===== src/rtl/lname_mbus_rx_buffer_pkg.sv =====
// Shared types for the MBus receive buffer: FIFO entry, handshake FSM states, width helpers.
// Bus widths come from MBUS_ADDR_WIDTH / MBUS_DATA_WIDTH and default to 32 bits.
`ifndef MBUS_ADDR_WIDTH
`define MBUS_ADDR_WIDTH 32
`endif
`ifndef MBUS_DATA_WIDTH
`define MBUS_DATA_WIDTH 32
`endif

package lname_mbus_rx_buffer_pkg;
    localparam int ADDR_W = `MBUS_ADDR_WIDTH;
    localparam int DATA_W = `MBUS_DATA_WIDTH;

    typedef struct packed {
        logic [ADDR_W-1:0] addr;
        logic [DATA_W-1:0] data;
        logic              first;
        logic              last;
        logic              fail;
        logic              bcast;
    } rx_entry_t;

    localparam int ENTRY_W = $bits(rx_entry_t);

    typedef enum logic [1:0] {
        ST_IDLE    = 2'd0,
        ST_ACK     = 2'd1,
        ST_WAITLOW = 2'd2
    } rx_state_e;

    function automatic int ptr_w(input int depth);
        return (depth > 1) ? $clog2(depth) : 1;
    endfunction

    function automatic int level_w(input int depth);
        return $clog2(depth + 1);
    endfunction
endpackage


===== src/rtl/lname_mbus_rx_buffer_if.sv =====
// Node-side RX four-phase handshake and layer-side valid/ready stream of the receive buffer.
// RX side: node raises RX_REQ with stable RX_*; buffer raises RX_ACK; node drops RX_REQ; buffer drops RX_ACK.
// OUT side: a head word transfers on every clock edge where OUT_VALID and OUT_READY are both 1.
interface lname_mbus_rx_buffer_if;
    import lname_mbus_rx_buffer_pkg::*;

    logic              RX_REQ;
    logic [ADDR_W-1:0] RX_ADDR;
    logic [DATA_W-1:0] RX_DATA;
    logic              RX_PEND;
    logic              RX_BROADCAST;
    logic              RX_FAIL;
    logic              RX_ACK;

    logic              OUT_VALID;
    logic              OUT_READY;
    logic [ADDR_W-1:0] OUT_ADDR;
    logic [DATA_W-1:0] OUT_DATA;
    logic              OUT_FIRST;
    logic              OUT_LAST;
    logic              OUT_FAIL;
    logic              OUT_BCAST;

    modport slave (
        input  RX_REQ, RX_ADDR, RX_DATA, RX_PEND, RX_BROADCAST, RX_FAIL,
        output RX_ACK,
        output OUT_VALID, OUT_ADDR, OUT_DATA, OUT_FIRST, OUT_LAST, OUT_FAIL, OUT_BCAST,
        input  OUT_READY
    );

    modport master (
        output RX_REQ, RX_ADDR, RX_DATA, RX_PEND, RX_BROADCAST, RX_FAIL,
        input  RX_ACK,
        input  OUT_VALID, OUT_ADDR, OUT_DATA, OUT_FIRST, OUT_LAST, OUT_FAIL, OUT_BCAST,
        output OUT_READY
    );
endinterface


===== src/rtl/lname_mbus_rx_fifo.sv =====
// Parametric entry FIFO: power-of-two storage, wrapping pointers, occupancy count.
module lname_mbus_rx_fifo
    import lname_mbus_rx_buffer_pkg::*;
#(
    parameter int DEPTH = 8
) (
    input  logic                      clk,
    input  logic                      rst,
    input  logic                      push_i,
    input  logic                      pop_i,
    input  rx_entry_t                 wr_entry_i,
    output rx_entry_t                 head_o,
    output logic                      valid_o,
    output logic                      full_o,
    output logic [level_w(DEPTH)-1:0] level_o
);
    localparam int PW = ptr_w(DEPTH);
    localparam int LW = level_w(DEPTH);

    rx_entry_t     mem_q [DEPTH];
    logic [PW-1:0] wr_ptr_q, rd_ptr_q;
    logic [LW-1:0] level_q;

    always_ff @(posedge clk or posedge rst) begin
        if (rst) begin
            wr_ptr_q <= '0;
            rd_ptr_q <= '0;
            level_q  <= '0;
        end else begin
            if (push_i) wr_ptr_q <= wr_ptr_q + PW'(1);
            if (pop_i)  rd_ptr_q <= rd_ptr_q + PW'(1);
            if (push_i && !pop_i)      level_q <= level_q + LW'(1);
            else if (pop_i && !push_i) level_q <= level_q - LW'(1);
        end
    end

    always_ff @(posedge clk) begin
        if (push_i) mem_q[wr_ptr_q] <= wr_entry_i;
    end

    // Storage is not reset; the head reads as zero whenever nothing is buffered.
    assign valid_o = (level_q != '0);
    assign full_o  = (level_q == LW'(DEPTH));
    assign level_o = level_q;
    assign head_o  = valid_o ? mem_q[rd_ptr_q] : '0;
endmodule


===== src/rtl/lname_mbus_sync2.sv =====
// Standard two-flop synchronizer wrapper for single-bit asynchronous levels.
module lname_mbus_sync2 (
    input  logic clk,
    input  logic rst,
    input  logic d_i,
    output logic q_o
);
    logic [1:0] sync_q;

    always_ff @(posedge clk or posedge rst) begin
        if (rst) sync_q <= '0;
        else     sync_q <= {sync_q[0], d_i};
    end

    assign q_o = sync_q[1];
endmodule


===== src/rtl/lname_mbus_rx_buffer.sv =====
// MBus receive buffer: synchronizes the node handshake, tags message words and queues them.
// Optional macro LNAME_MBUS_RX_BUFFER_BCAST_FILTER_EN adds ACCEPT_BCAST to discard broadcasts.
module lname_mbus_rx_buffer
    import lname_mbus_rx_buffer_pkg::*;
#(
    parameter int DEPTH = 8
) (
    input  logic                      CLK_EXT,
    input  logic                      RESET,
    lname_mbus_rx_buffer_if.slave     bus,
`ifdef LNAME_MBUS_RX_BUFFER_BCAST_FILTER_EN
    input  logic                      ACCEPT_BCAST,
`endif
    output logic [level_w(DEPTH)-1:0] LEVEL,
    output logic                      OVERFLOW,
    output rx_state_e                 dbg_state_o
);
    rx_state_e         state_q, state_d;
    logic              req_s, fail_s, fail_prev_q;
    logic              in_msg_q, in_msg_d;
    logic              overflow_q, overflow_d;
    logic [ADDR_W-1:0] msg_addr_q, msg_addr_d;
    logic              msg_bcast_q, msg_bcast_d;
    logic              push, pop, fifo_full, full, fifo_valid, keep_word, marker_req;
    rx_entry_t         wr_entry, head;

    lname_mbus_sync2 u_req_sync  (.clk(CLK_EXT), .rst(RESET), .d_i(bus.RX_REQ),  .q_o(req_s));
    lname_mbus_sync2 u_fail_sync (.clk(CLK_EXT), .rst(RESET), .d_i(bus.RX_FAIL), .q_o(fail_s));

    lname_mbus_rx_fifo #(.DEPTH(DEPTH)) u_fifo (
        .clk(CLK_EXT), .rst(RESET), .push_i(push), .pop_i(pop), .wr_entry_i(wr_entry),
        .head_o(head), .valid_o(fifo_valid), .full_o(fifo_full), .level_o(LEVEL)
    );

    // Room is judged after this cycle's pop so a full FIFO can take a word while draining.
    assign pop        = fifo_valid & bus.OUT_READY;
    assign full       = fifo_full & ~pop;
    assign marker_req = fail_s & ~fail_prev_q & in_msg_q;

`ifdef LNAME_MBUS_RX_BUFFER_BCAST_FILTER_EN
    assign keep_word = ~bus.RX_BROADCAST | ACCEPT_BCAST;
`else
    assign keep_word = 1'b1;
`endif

    always_comb begin
        state_d     = state_q;
        push        = 1'b0;
        wr_entry    = '0;
        in_msg_d    = in_msg_q;
        overflow_d  = overflow_q;
        msg_addr_d  = msg_addr_q;
        msg_bcast_d = msg_bcast_q;

        if (marker_req) begin
            in_msg_d = 1'b0;
            if (full) begin
                overflow_d = 1'b1;
            end else begin
                push           = 1'b1;
                wr_entry.addr  = msg_addr_q;
                wr_entry.last  = 1'b1;
                wr_entry.fail  = 1'b1;
                wr_entry.bcast = msg_bcast_q;
            end
        end

        case (state_q)
            ST_IDLE: begin
                // A marker push owns the write port; the word waits one cycle.
                if (req_s && !marker_req) begin
                    if (!keep_word) begin
                        state_d = ST_ACK;
                    end else if (!full) begin
                        state_d        = ST_ACK;
                        push           = 1'b1;
                        wr_entry.addr  = bus.RX_ADDR;
                        wr_entry.data  = bus.RX_DATA;
                        wr_entry.first = ~in_msg_q;
                        wr_entry.last  = ~bus.RX_PEND;
                        wr_entry.bcast = bus.RX_BROADCAST;
                        in_msg_d       = bus.RX_PEND;
                        msg_addr_d     = bus.RX_ADDR;
                        msg_bcast_d    = bus.RX_BROADCAST;
                    end
                end
            end
            ST_ACK:     state_d = ST_WAITLOW;
            ST_WAITLOW: if (!req_s) state_d = ST_IDLE;
            default:    state_d = ST_IDLE;
        endcase
    end

    always_ff @(posedge CLK_EXT or posedge RESET) begin
        if (RESET) begin
            state_q     <= ST_IDLE;
            fail_prev_q <= 1'b0;
            in_msg_q    <= 1'b0;
            overflow_q  <= 1'b0;
            msg_addr_q  <= '0;
            msg_bcast_q <= 1'b0;
        end else begin
            state_q     <= state_d;
            fail_prev_q <= fail_s;
            in_msg_q    <= in_msg_d;
            overflow_q  <= overflow_d;
            msg_addr_q  <= msg_addr_d;
            msg_bcast_q <= msg_bcast_d;
        end
    end

    assign bus.RX_ACK    = (state_q != ST_IDLE);
    assign bus.OUT_VALID = fifo_valid;
    assign bus.OUT_ADDR  = head.addr;
    assign bus.OUT_DATA  = head.data;
    assign bus.OUT_FIRST = head.first;
    assign bus.OUT_LAST  = head.last;
    assign bus.OUT_FAIL  = head.fail;
    assign bus.OUT_BCAST = head.bcast;
    assign OVERFLOW      = overflow_q;
    assign dbg_state_o   = state_q;
endmodule


===== src/flat_wrapper.sv =====
// flat-port wrapper written by rule: the top's interface ports become plain ports
module lname_mbus_rx_buffer_flat import lname_mbus_rx_buffer_pkg::*;
#(
    parameter int DEPTH = 8
)
  (CLK_EXT, RESET, LEVEL, OVERFLOW, dbg_state_o, bus_RX_REQ, bus_RX_ADDR, bus_RX_DATA, bus_RX_PEND, bus_RX_BROADCAST, bus_RX_FAIL, bus_RX_ACK, bus_OUT_VALID, bus_OUT_ADDR, bus_OUT_DATA, bus_OUT_FIRST, bus_OUT_LAST, bus_OUT_FAIL, bus_OUT_BCAST, bus_OUT_READY);
  lname_mbus_rx_buffer_if bus_i ();
  input  logic CLK_EXT;
  input  logic RESET;
  output logic [level_w(DEPTH)-1:0] LEVEL;
  output logic OVERFLOW;
  output rx_state_e dbg_state_o;
  input wire logic [$bits(bus_i.RX_REQ)-1:0] bus_RX_REQ;
  input wire logic [$bits(bus_i.RX_ADDR)-1:0] bus_RX_ADDR;
  input wire logic [$bits(bus_i.RX_DATA)-1:0] bus_RX_DATA;
  input wire logic [$bits(bus_i.RX_PEND)-1:0] bus_RX_PEND;
  input wire logic [$bits(bus_i.RX_BROADCAST)-1:0] bus_RX_BROADCAST;
  input wire logic [$bits(bus_i.RX_FAIL)-1:0] bus_RX_FAIL;
  output wire logic [$bits(bus_i.RX_ACK)-1:0] bus_RX_ACK;
  output wire logic [$bits(bus_i.OUT_VALID)-1:0] bus_OUT_VALID;
  output wire logic [$bits(bus_i.OUT_ADDR)-1:0] bus_OUT_ADDR;
  output wire logic [$bits(bus_i.OUT_DATA)-1:0] bus_OUT_DATA;
  output wire logic [$bits(bus_i.OUT_FIRST)-1:0] bus_OUT_FIRST;
  output wire logic [$bits(bus_i.OUT_LAST)-1:0] bus_OUT_LAST;
  output wire logic [$bits(bus_i.OUT_FAIL)-1:0] bus_OUT_FAIL;
  output wire logic [$bits(bus_i.OUT_BCAST)-1:0] bus_OUT_BCAST;
  input wire logic [$bits(bus_i.OUT_READY)-1:0] bus_OUT_READY;
  assign bus_i.RX_REQ = bus_RX_REQ;
  assign bus_i.RX_ADDR = bus_RX_ADDR;
  assign bus_i.RX_DATA = bus_RX_DATA;
  assign bus_i.RX_PEND = bus_RX_PEND;
  assign bus_i.RX_BROADCAST = bus_RX_BROADCAST;
  assign bus_i.RX_FAIL = bus_RX_FAIL;
  assign bus_RX_ACK = bus_i.RX_ACK;
  assign bus_OUT_VALID = bus_i.OUT_VALID;
  assign bus_OUT_ADDR = bus_i.OUT_ADDR;
  assign bus_OUT_DATA = bus_i.OUT_DATA;
  assign bus_OUT_FIRST = bus_i.OUT_FIRST;
  assign bus_OUT_LAST = bus_i.OUT_LAST;
  assign bus_OUT_FAIL = bus_i.OUT_FAIL;
  assign bus_OUT_BCAST = bus_i.OUT_BCAST;
  assign bus_i.OUT_READY = bus_OUT_READY;
  lname_mbus_rx_buffer #(.DEPTH(DEPTH)) u_core (.CLK_EXT(CLK_EXT), .RESET(RESET), .bus(bus_i), .LEVEL(LEVEL), .OVERFLOW(OVERFLOW), .dbg_state_o(dbg_state_o));
endmodule

===== config.mk =====
export PLATFORM = asap7
export DESIGN_NAME = lname_mbus_rx_buffer_flat
export DESIGN_NICKNAME = d
export VERILOG_FILES = /design/src/rtl/lname_mbus_rx_buffer_pkg.sv /design/src/rtl/lname_mbus_rx_buffer_if.sv /design/src/rtl/lname_mbus_rx_fifo.sv /design/src/rtl/lname_mbus_sync2.sv /design/src/rtl/lname_mbus_rx_buffer.sv /design/src/flat_wrapper.sv
export SDC_FILE = /design/constraint.sdc
export NUM_CORES = 1
export LEC_CHECK = 0
export ABC_AREA = 1
export BUFFER_PORTS_ARGS = -buffer_cell BUFx2_ASAP7_75t_R
export CAP_MARGIN = 40
export CORE_MARGIN = 1
export CORE_UTILIZATION = 35
export CORNER = TC
export DETAILED_ROUTE_END_ITERATION = 8
export MAX_ROUTING_LAYER = M5
export PLACE_DENSITY = 0.59
export SKIP_LAST_GASP = 1
export SLEW_MARGIN = 20
export SYNTH_ARGS = -nofsm -noshare
export SYNTH_HDL_FRONTEND = slang
export SYNTH_HIERARCHICAL = 1
export SYNTH_MINIMUM_KEEP_SIZE = 0
export SYNTH_SLANG_ARGS = --single-unit
export TNS_END_PERCENT = 5

===== constraint.sdc =====
# times in ps, capacitances in fF
create_clock -name CLK_EXT -period 590 [get_ports CLK_EXT]
set_clock_uncertainty 10 [all_clocks]
set_input_delay 118 -clock CLK_EXT [delete_from_list [all_inputs] [get_ports CLK_EXT]]
set_output_delay 118 -clock CLK_EXT [all_outputs]
set_load 2 [all_outputs]

Word-level counts from Yosys, hierarchy flattened:

Memory sizes are Yosys's and may differ from the RTL's.
Cells that the tools add are included.

* register bits: 52
* memory bits (writable): 544
* input port bits: 71
* output and inout port bits: 77
* memories: 1

* add/sub/neg operators: 4
* eq/ne operators: 6
* muxes and demuxes: 28
* bitwise operators: 9
* reduce and logical (&&, ||, !) cells: 13

Memories
* u_core.u_fifo.mem_q: depth 8, width 68, read ports 1, clocked after Yosys merged registers in 0, write ports 1, line lname_mbus_rx_fifo.sv:20 `rx_entry_t mem_q [DEPTH];`

Operators by type and width (number)
* $mux 66: 3
* $mux 68: 1
* $mux 32: 2
* $mux 1: 14
* $mux 4: 2
* $add 3x1->3 const B: 2
* $mux 2: 3
* $mux 3: 2
* $pmux 2 s3: 1
* $reduce_and 3->1: 2
* $not 1->1: 5
* $add 4x1->4 const B: 1
* $and 1x1->1: 4
* $eq 4x4->1 const B: 1
* $ne 2x2->1 const B: 2
* $reduce_bool 2->1: 2
* $reduce_bool 4->1: 1
* $sub 4x1->4 const B: 1
* $logic_and 1x1->1: 3
* $logic_not 1->1: 3
* $eq 2x1->1 const B: 1
* $eq 2x2->1 const B: 1
* $logic_not 2->1: 1
* $ne 2x1->1 const B: 1
* $reduce_and 2->1: 1

Depth between registers and ports, before layout:

Gate-level depths: netlist (run 1).

* word-level depth: 13
* mapped depth: 15
* mapped depth without buffers: 14

Cells and area by module:

Netlist (run 1), hierarchy kept.

Modules (own cells, without submodules)
* lname_mbus_rx_fifo: instances 1, cells an instance 3291, area an instance 417.411 µm², sequential area each 162.421 µm²
* lname_mbus_rx_buffer: instances 1, cells an instance 325, area an instance 42.020 µm², sequential area each 14.405 µm²
* lname_mbus_sync2: instances 2, cells an instance 6, area an instance 1.021 µm², sequential area each 0.758 µm²

Worst setup path before layout (run 1):

No wires, ideal clock.

* path type: reg-to-reg
* start point: register u_core.u_fifo.level_q[2], in the netlist u_core/u_fifo/level_o[2]
* end point: memory u_core/u_fifo/mem_q[1][10] in the netlist's numbering
* library setup time: 21.3 ps
* arrival: 460.8 ps
* data required time: 558.7 ps
* path slack: 97.9 ps
* stages on the path, launching flop included: 16
* path buffers: 4
* cells stage by stage: DFFASRHQNx1 > AND3x1 > NAND2x2 > BUFx2 > AOI21x1 > NOR2x2 > BUFx6f > NAND2x1 > NAND2x1 > INVx2 > NOR2x2 > AND3x1 > BUFx3 > BUFx3 > NAND2x1 > OAI21x1

* longest elaborated chain between the ends: 11

RTL lines
* from (decl): line lname_mbus_rx_fifo.sv:22 `logic [LW-1:0] level_q;`
* from (signal assigned): line lname_mbus_rx_fifo.sv:32 `if (push_i && !pop_i) level_q <= level_q + LW'(1);`
* from (signal assigned): line lname_mbus_rx_fifo.sv:33 `else if (pop_i && !push_i) level_q <= level_q - LW'(1);`
* $reduce_bool 4->1 (*): line lname_mbus_rx_fifo.sv:42 `assign valid_o = (level_q != '0);`
* named net bus_OUT_VALID: line flat_wrapper.sv:20 `output wire logic [$bits(bus_i.OUT_VALID)-1:0] bus_OUT_VALID;`
* $and 1x1->1 (*): line lname_mbus_rx_buffer.sv:36 `assign pop = fifo_valid & bus.OUT_READY;`
* $not 1->1 (*): line lname_mbus_rx_buffer.sv:37 `assign full = fifo_full & ~pop;`
* $and 1x1->1 (*): line lname_mbus_rx_buffer.sv:37
* $mux 1: line lname_mbus_rx_buffer.sv:57 `if (full) begin`
* $mux 1: line lname_mbus_rx_buffer.sv:55 `if (marker_req) begin`
* $mux 1: line lname_mbus_rx_buffer.sv:74 `end else if (!full) begin`
* $mux 1: line lname_mbus_rx_buffer.sv:71 `if (req_s && !marker_req) begin`
* $mux 1 (*): line lname_mbus_rx_buffer.sv:68 `case (state_q)`
* named net u_core.push: line lname_mbus_rx_buffer.sv:24 `logic push, pop, fifo_full, full, fifo_valid, keep_word, marker_req;`
* $mux 1 (*): line lname_mbus_rx_fifo.sv:38 `if (push_i) mem_q[wr_ptr_q] <= wr_entry_i;`
* $mux 1 (not written as such) (*): line lname_mbus_rx_fifo.sv:38
* to (decl): line lname_mbus_rx_fifo.sv:20

The timed path passes the listed nets; every way through them passes the cells marked *.

Final worst setup path (run 1):

* start point: register u_core.u_fifo.rd_ptr_q[0]
* end point: output port bus_OUT_DATA[19]

* longest elaborated chain between the ends: 2

RTL lines
* from (decl): line lname_mbus_rx_fifo.sv:21 `logic [PW-1:0] wr_ptr_q, rd_ptr_q;`
* from (signal assigned): line lname_mbus_rx_fifo.sv:31 `if (pop_i) rd_ptr_q <= rd_ptr_q + PW'(1);`
* $mem_v2 8x68
* $mux 68: line lname_mbus_rx_fifo.sv:45 `assign head_o = valid_o ? mem_q[rd_ptr_q] : '0;`
* to (decl): line flat_wrapper.sv:22 `output wire logic [$bits(bus_i.OUT_DATA)-1:0] bus_OUT_DATA;`

No other way between the ends.

==> results of run 1 <==
-- worst register-to-register path, delay by kind of cell (launching register included) --
family | cells | stage delay (ps)
and+or+nand+nor | 8 | 269
buffers and inverters | 3 | 98
AOI/OAI and AO/OA | 2 | 28
DFF | 1 | 81
-- registers in the layout, summed over array words and instances (netlist names) --
name / count
u_core/u_fifo/level_o: 4
u_core/u_fifo/wr_ptr_q: 3
u_core/u_fifo/rd_ptr_q: 3
u_core/u_fifo/mem_q: 544
u_core/u_req_sync/sync_q: 2
u_core/dbg_state_o: 2
u_core/OVERFLOW: 1
u_core/u_fail_sync/sync_q: 2
u_core/msg_addr_q: 32
u_core/in_msg_q: 1
u_core/fail_prev_q: 1
u_core/msg_bcast_q: 1
-- path summary, 6_finish.rpt --
check                                               end  cells past startpoint
max in group asynchronous          u_core/msg_addr_q[3]                      3
hold reg to reg              u_core/u_fifo/mem_q[6][52]                      1
min in group asynchronous   u_core/u_req_sync/sync_q[0]                      2
hold / removal             u_core/u_fail_sync/sync_q[0]                      1
setup / recovery                       bus_OUT_DATA[19]                      7
setup reg to reg             u_core/u_fifo/mem_q[1][35]                     13
-- cells by family after synthesis --
kind of cell,after synthesis
AND/OR/NAND/NOR,1229
flip-flops,596
adder cells (fa/ha/maj),1
XOR/XNOR,8
buffers and inverters,728
AO/OA/AOI/OAI,1062
other,4
-- power groups by stage --
stage / clock [mW] / combinational, mW / sequential (mW)
after floorplan: 0 / 3.02 / 2.42
after global placement: 0 / 3.49 / 2.45
after detailed placement: 0 / 3.50 / 2.45
after CTS: 0.939 / 3.51 / 2.41
after global routing: 0.972 / 3.70 / 2.43
final: 0.923 / 3.47 / 2.40
-- cells in the mapped netlist, drive strengths merged --
cell type / instances / area share
XNOR2: 2 / 0.00070
XOR2: 6 / 0.0021
OR3: 3 / 0.00057
NOR3: 1 / 0.00035
INV: 405 / 0.039
TIEHI: 4 / 0.00038
AOI21: 1 / 0.00025
FA: 1 / 0.00044
AND2: 273 / 0.052
NAND3: 37 / 0.013
BUF: 323 / 0.062
NOR2: 284 / 0.054
AOI211: 68 / 0.026
OAI21: 853 / 0.22
NAND2: 593 / 0.11
DFFHQN: 544 / 0.34
DFFASRHQN: 52 / 0.043
AO21: 139 / 0.026
AND3: 38 / 0.0072
OA21: 1 / 0.00022
-- placed cells by master, fill, tap and decap left out, drive strengths merged, types with 38 or more instances in the layout --
cell type and n:
AND3 38, DFFASRHQN 52, BUF 252, OAI21 853, TIEHI 52, NOR2 284
INV 411, NAND2 593, AOI211 68, DFFHQN 544, AO21 139, AND2 273
-- per-layer routing --
metal  GRT usage  routed length (microns)  vias up
M1             -                        -    11200
M2         0.197                     4290    15400
M3         0.148                     4310      756
M4        0.0130                      477      139
M5        0.0134                      221        0
M6             -                        0        0
M7             -                        0        -
-- cell type report --
type,instances,area (sq um)
timing repair buffer,196,20.6
inverter,405,18.1
fill,6316,831
clock buffer,56,13.9
clock inverter,6,0.481
multi-input combinational,2300,236
sequential,596,178
tap,336,9.80
tie,52,2.27
==> flow_metrics.py, run 1 <==
metrics = {
    "cts": {
        "cts_root_buf": "BUFx8",
        "clock_path_buffers": 3,
        "postCtsSetupBuffers": 0,
        "htree_levels": 2,
        "cts_resized": 0,
        "hold_buffers": 0,
        "clk_latency_ps": 95,
        "cts_made_buffers": 35,
        "path_clk_slew_ps": 16,
        "clkSinkCount": 596,
        "cts_tree": "built",
    },
    "min_path": {
        "hold_path.class": "input pin to flip-flop",
        "hp-start": "bus_RX_FAIL",
    },
    "cells_and_area": {
        "n_antenna_cell": 0,
        "drive_gt1_frac": 0.155,
        "fin_util": 0.366,
        "area_delta_synth_final_pct": 3.94,
        "nNetsFinal": 3658,
        "stdcell_area_sq_um": 480,
        "final_cells": 3947,
    },
    "detailed_routing": {
        "ant_nets": 0,
        "wirelength_mm": 9.30,
        "drt-initial-drc-count": 318,
        "wl_per_cell_microns": 2.36,
        "via_per_inst": 6.97,
        "vias": 27500,
        "route.detailed.drc": 0,
        "firstDrtPassIters": 4,
    },
    "critical_path": {
        "slowest_delay_ps": 78,
        "critPathMaxFanout": 87,
        "crit_slowest_cell": "DFFASRHQNx1",
        "cp.arrival_ps": 437,
        "crit_required_ps": 462,
        "path_cells": "INVx4 > BUFx24 > AND2x2 > OAI21x1 > NOR2x1 > NOR2x1 > BUFx2",
        "cp-end-kind": "output port",
        "timing.rr.start": "u_core/u_fifo/level_o[2]",
        "start_kind": "flip-flop",
        "critical_path.top_delay_family": "buffers and inverters",
        "crit_start": "u_core/u_fifo/rd_ptr_q[0]",
        "rrSetupSlack_ps": 85,
        "cp_common_cell": "NOR2x1",
        "crit_type": "flip-flop to output port",
        "crit_buf_inv": 3,
    },
    "run": {
        "cap_viol_max_count": 0,
    },
    "floorplanning": {
        "core_area_sq_um": 1310,
        "fp.dieArea_sq_um": 1470,
        "dieHeight_microns": 38.3,
        "die_x_microns": 38.3,
        "initial_core_util": 0.352,
        "num_rows": 134,
        "ioPinCount": 148,
    },
    "timing": {
        "max_freq_mhz": 1770,
        "maxSlewHeadroom": 0.262,
        "post-route-min-period_ps": 565,
        "fin_setup_tns_ps": 0,
        "worst_pin_slew_ps": 236,
        "rsz0062_at_grt": "false",
        "hold_viol": 0,
        "finalCritPeriodShare": 0.958,
        "timing.final.ws_setup_ps": 24.8,
        "finalMaxSlewViolations": 0,
        "hold_slack_ps": 14.0,
        "setup_violations": 0,
    },
    "grt": {
        "grt_pass1_vias": 25300,
        "grt_max_degree": 274,
        "grt.overflow.total": 0,
        "grt.total_usage": 0.0989,
        "grt_pass1_wl_mm": 14.3,
    },
    "yosys": {
        "synth_adder_area_share": 0.000442,
        "synth_comb_area_leader": "compound AO/OA/AOI/OAI gates",
        "syn_area_per_cell_sq_um": 0.127,
        "yosysWarnings": 36,
        "ys_types": 31,
        "ys_ff_latch": 596,
        "yosys.area_share.simple": 0.240,
        "synth-compound-area-share": 0.268,
        "postSynthCellCount": 3628,
        "seq_area_frac_synth": 0.386,
        "syn-cell-area_sq_um": 461,
        "synth_xor_area_frac": 0.00278,
    },
    "placement": {
        "dp.cells": 3883,
        "portBuffers": 147,
        "place_ws_ps": 90.0,
        "place_area_sq_um": 464,
        "gp_congestion": 0.565,
        "dpl.hpwl_mm": 5.88,
    },
    "pwr": {
        "combinationalPowerShare": 0.511,
        "p_int_mw": 3.99,
        "power_mw": 6.80,
        "p_per_area_nw_per_um2": 14200,
        "seq_power_share": 0.353,
        "vdd_drop_max_v": 0.00878,
        "netSwitchingFraction": 0.414,
        "leakage_nw": 390,
        "p_sw_mw": 2.81,
        "clockPowerShare": 0.136,
    },
    "status": {
        "status": "finished, final reports clean",
    },
}
Note: power is estimated with default switching activity, not from simulation.
==> run 2: changes to the inputs <==
- clock period: 590 -> 720 ps (I/O delays scaled with it)
==> run 2 against run 1 <==
Highest routed layer unchanged. Critical endpoint is now bus_OUT_ADDR[9]. Final area barely moved. Critical path type unchanged. First-iteration DRC count rose by 23%. Critical path depth rose by 1. Worst setup slack improved by 55 ps.
==> flow_metrics.py, run 2 (synthesis gave the netlist of run 1 again) <==
metrics = {
    "grt": {
        "grt_pass1_wl_mm": 14.7,
        "grt.overflow.total": 0,
        "grt_pass1_vias": 25500,
        "grt.total_usage": 0.103,
        "grt_max_degree": 168,
    },
    "pwr": {
        "vdd_drop_max_v": 0.00524,
        "p_per_area_nw_per_um2": 11700,
        "leakage_nw": 389,
    },
    "status": {
        "status": "finished, final reports clean",
    },
    "cells_and_area": {
        "top_register": "u_core/u_fifo/mem_q",
        "fillers": 6313,
        "nNetsFinal": 3656,
        "final_cell_mix": "OAI21x1, NAND2x1, DFFHQNx1, INVx1, NOR2x1",
        "area_delta_synth_final_pct": 3.89,
        "largest_reg_flops": 544,
        "drive_gt1_frac": 0.155,
        "layout_commonest_cell": "OAI21x1",
        "n_antenna_cell": 0,
    },
    "detailed_routing": {
        "routed-wl-m3_mm": 4.76,
        "ant_nets": 0,
        "vias": 27700,
        "route.detailed.drc": 0,
        "drt-initial-drc-count": 390,
        "drt-m2-wl_mm": 4.27,
        "wirelength_mm": 9.71,
        "firstDrtPassIters": 4,
        "wl_per_cell_microns": 2.46,
        "route.m4.wl_microns": 488,
        "via_per_inst": 7.02,
    },
    "critical_path": {
        "slowest_delay_ps": 79,
        "rrSetupSlack_ps": 172,
        "crit_type": "flip-flop to output port",
        "cp_common_cell": "OAI21x1",
        "start_kind": "flip-flop",
        "critical_path.top_delay_family": "buffers and inverters",
        "path_cells": "BUFx10 > BUFx3 > BUFx16f > OAI21x1 > OAI21x1 > OAI21x1 > NOR2x1 > BUFx2",
        "crit_slowest_cell": "BUFx10",
        "crit_buf_inv": 4,
        "cp.arrival_ps": 487,
        "crit_required_ps": 566,
        "critPathMaxFanout": 100,
        "cp-end-kind": "output port",
    },
    "timing": {
        "worst_pin_slew_ps": 254,
        "max_freq_mhz": 1560,
        "post-route-min-period_ps": 641,
        "maxSlewHeadroom": 0.206,
        "rsz0062_at_grt": "false",
        "fin_setup_tns_ps": 0,
        "timing.final.ws_setup_ps": 79.4,
        "setup_violations": 0,
        "hold_viol": 0,
        "finalCritPeriodShare": 0.890,
        "finalMaxSlewViolations": 0,
    },
    "placement": {
        "gp_congestion": 0.564,
        "dpl.hpwl_mm": 5.99,
        "place_ws_ps": 171,
        "portBuffers": 147,
    },
    "cts": {
        "cts_tree": "built",
        "htree_levels": 2,
        "path_clk_slew_ps": 16,
        "hold_buffers": 0,
        "cts_resized": 0,
        "postCtsSetupBuffers": 0,
        "clkSinkCount": 596,
        "cts_root_buf": "BUFx8",
        "clock_path_buffers": 3,
        "clk_latency_ps": 96,
        "cts_made_buffers": 36,
    },
    "floorplanning": {
        "num_rows": 134,
        "ioPinCount": 148,
        "dieHeight_microns": 38.3,
        "fp.dieArea_sq_um": 1470,
        "core_area_sq_um": 1310,
        "initial_core_util": 0.352,
        "die_x_microns": 38.3,
    },
    "min_path": {
        "hold_path.class": "input pin to flip-flop",
    },
    "run": {
        "cap_viol_max_count": 0,
    },
}
run 2: cell types whose count changed in the layout (fill, tap and decap cells not counted), sizes merged:
cell / before / now
BUF: 252 / 248
INV: 411 / 413
CKINVDC: 0 / 1
run 2: layout make-up:
class / count / area, sq um / area share
clock inverters: 9 / 1.11 / 0.00231
inverters: 405 / 18.1 / 0.0378
tie cells: 52 / 2.27 / 0.00474
clock buffers: 55 / 14.2 / 0.0296
flip-flops and latches: 596 / 178 / 0.372
multi-input cells: 2300 / 236 / 0.493
well taps: 336 / 9.80 / 0.0204
repair buffers: 193 / 19.5 / 0.0406
run 2: final timing paths:
kind | startpoint | end | depth (start not counted)
setup / recovery | u_core/u_fifo/rd_ptr_q[1] | bus_OUT_ADDR[9] | 8
hold / removal | bus_RX_REQ | u_core/u_req_sync/sync_q[0] | 1
setup reg to reg | u_core/u_fifo/level_o[2] | u_core/u_fifo/mem_q[7][32] | 12
hold reg to reg | u_core/u_fail_sync/sync_q[0] | u_core/u_fail_sync/sync_q[1] | 1
max in group asynchronous | RESET | u_core/msg_addr_q[7] | 3
min in group asynchronous | RESET | u_core/u_req_sync/sync_q[0] | 2
run 2: layer usage:
metal  up-vias  share of wire  track usage
M7           -              0            -
M6           0              0            -
M5           0          0.019       0.0112
M4         142          0.050       0.0146
M3         783           0.49        0.164
M2       15500           0.44        0.194
M1       11200              -            -
run 2: per-stage QoR:
stage,total power [mW],instance area (sq um),cells,utilization,hold slack (ps)
finish,5.60,479,3946,0.366,38.6
global route,5.85,479,3946,0.366,28.1
CTS,5.66,478,3943,0.365,29.1
detailed placement,4.90,463,3879,0.353,40.9
global placement,4.88,461,3874,0.352,40.4
floorplan,4.46,464,3676,-,39.1
run 2: where the power goes:
group | total, mW | switching, mW | internal [mW]
clock | 0.779 | 0.363 | 0.416
combinational | 2.85 | 1.72 | 1.14
sequential | 1.97 | 0.249 | 1.72
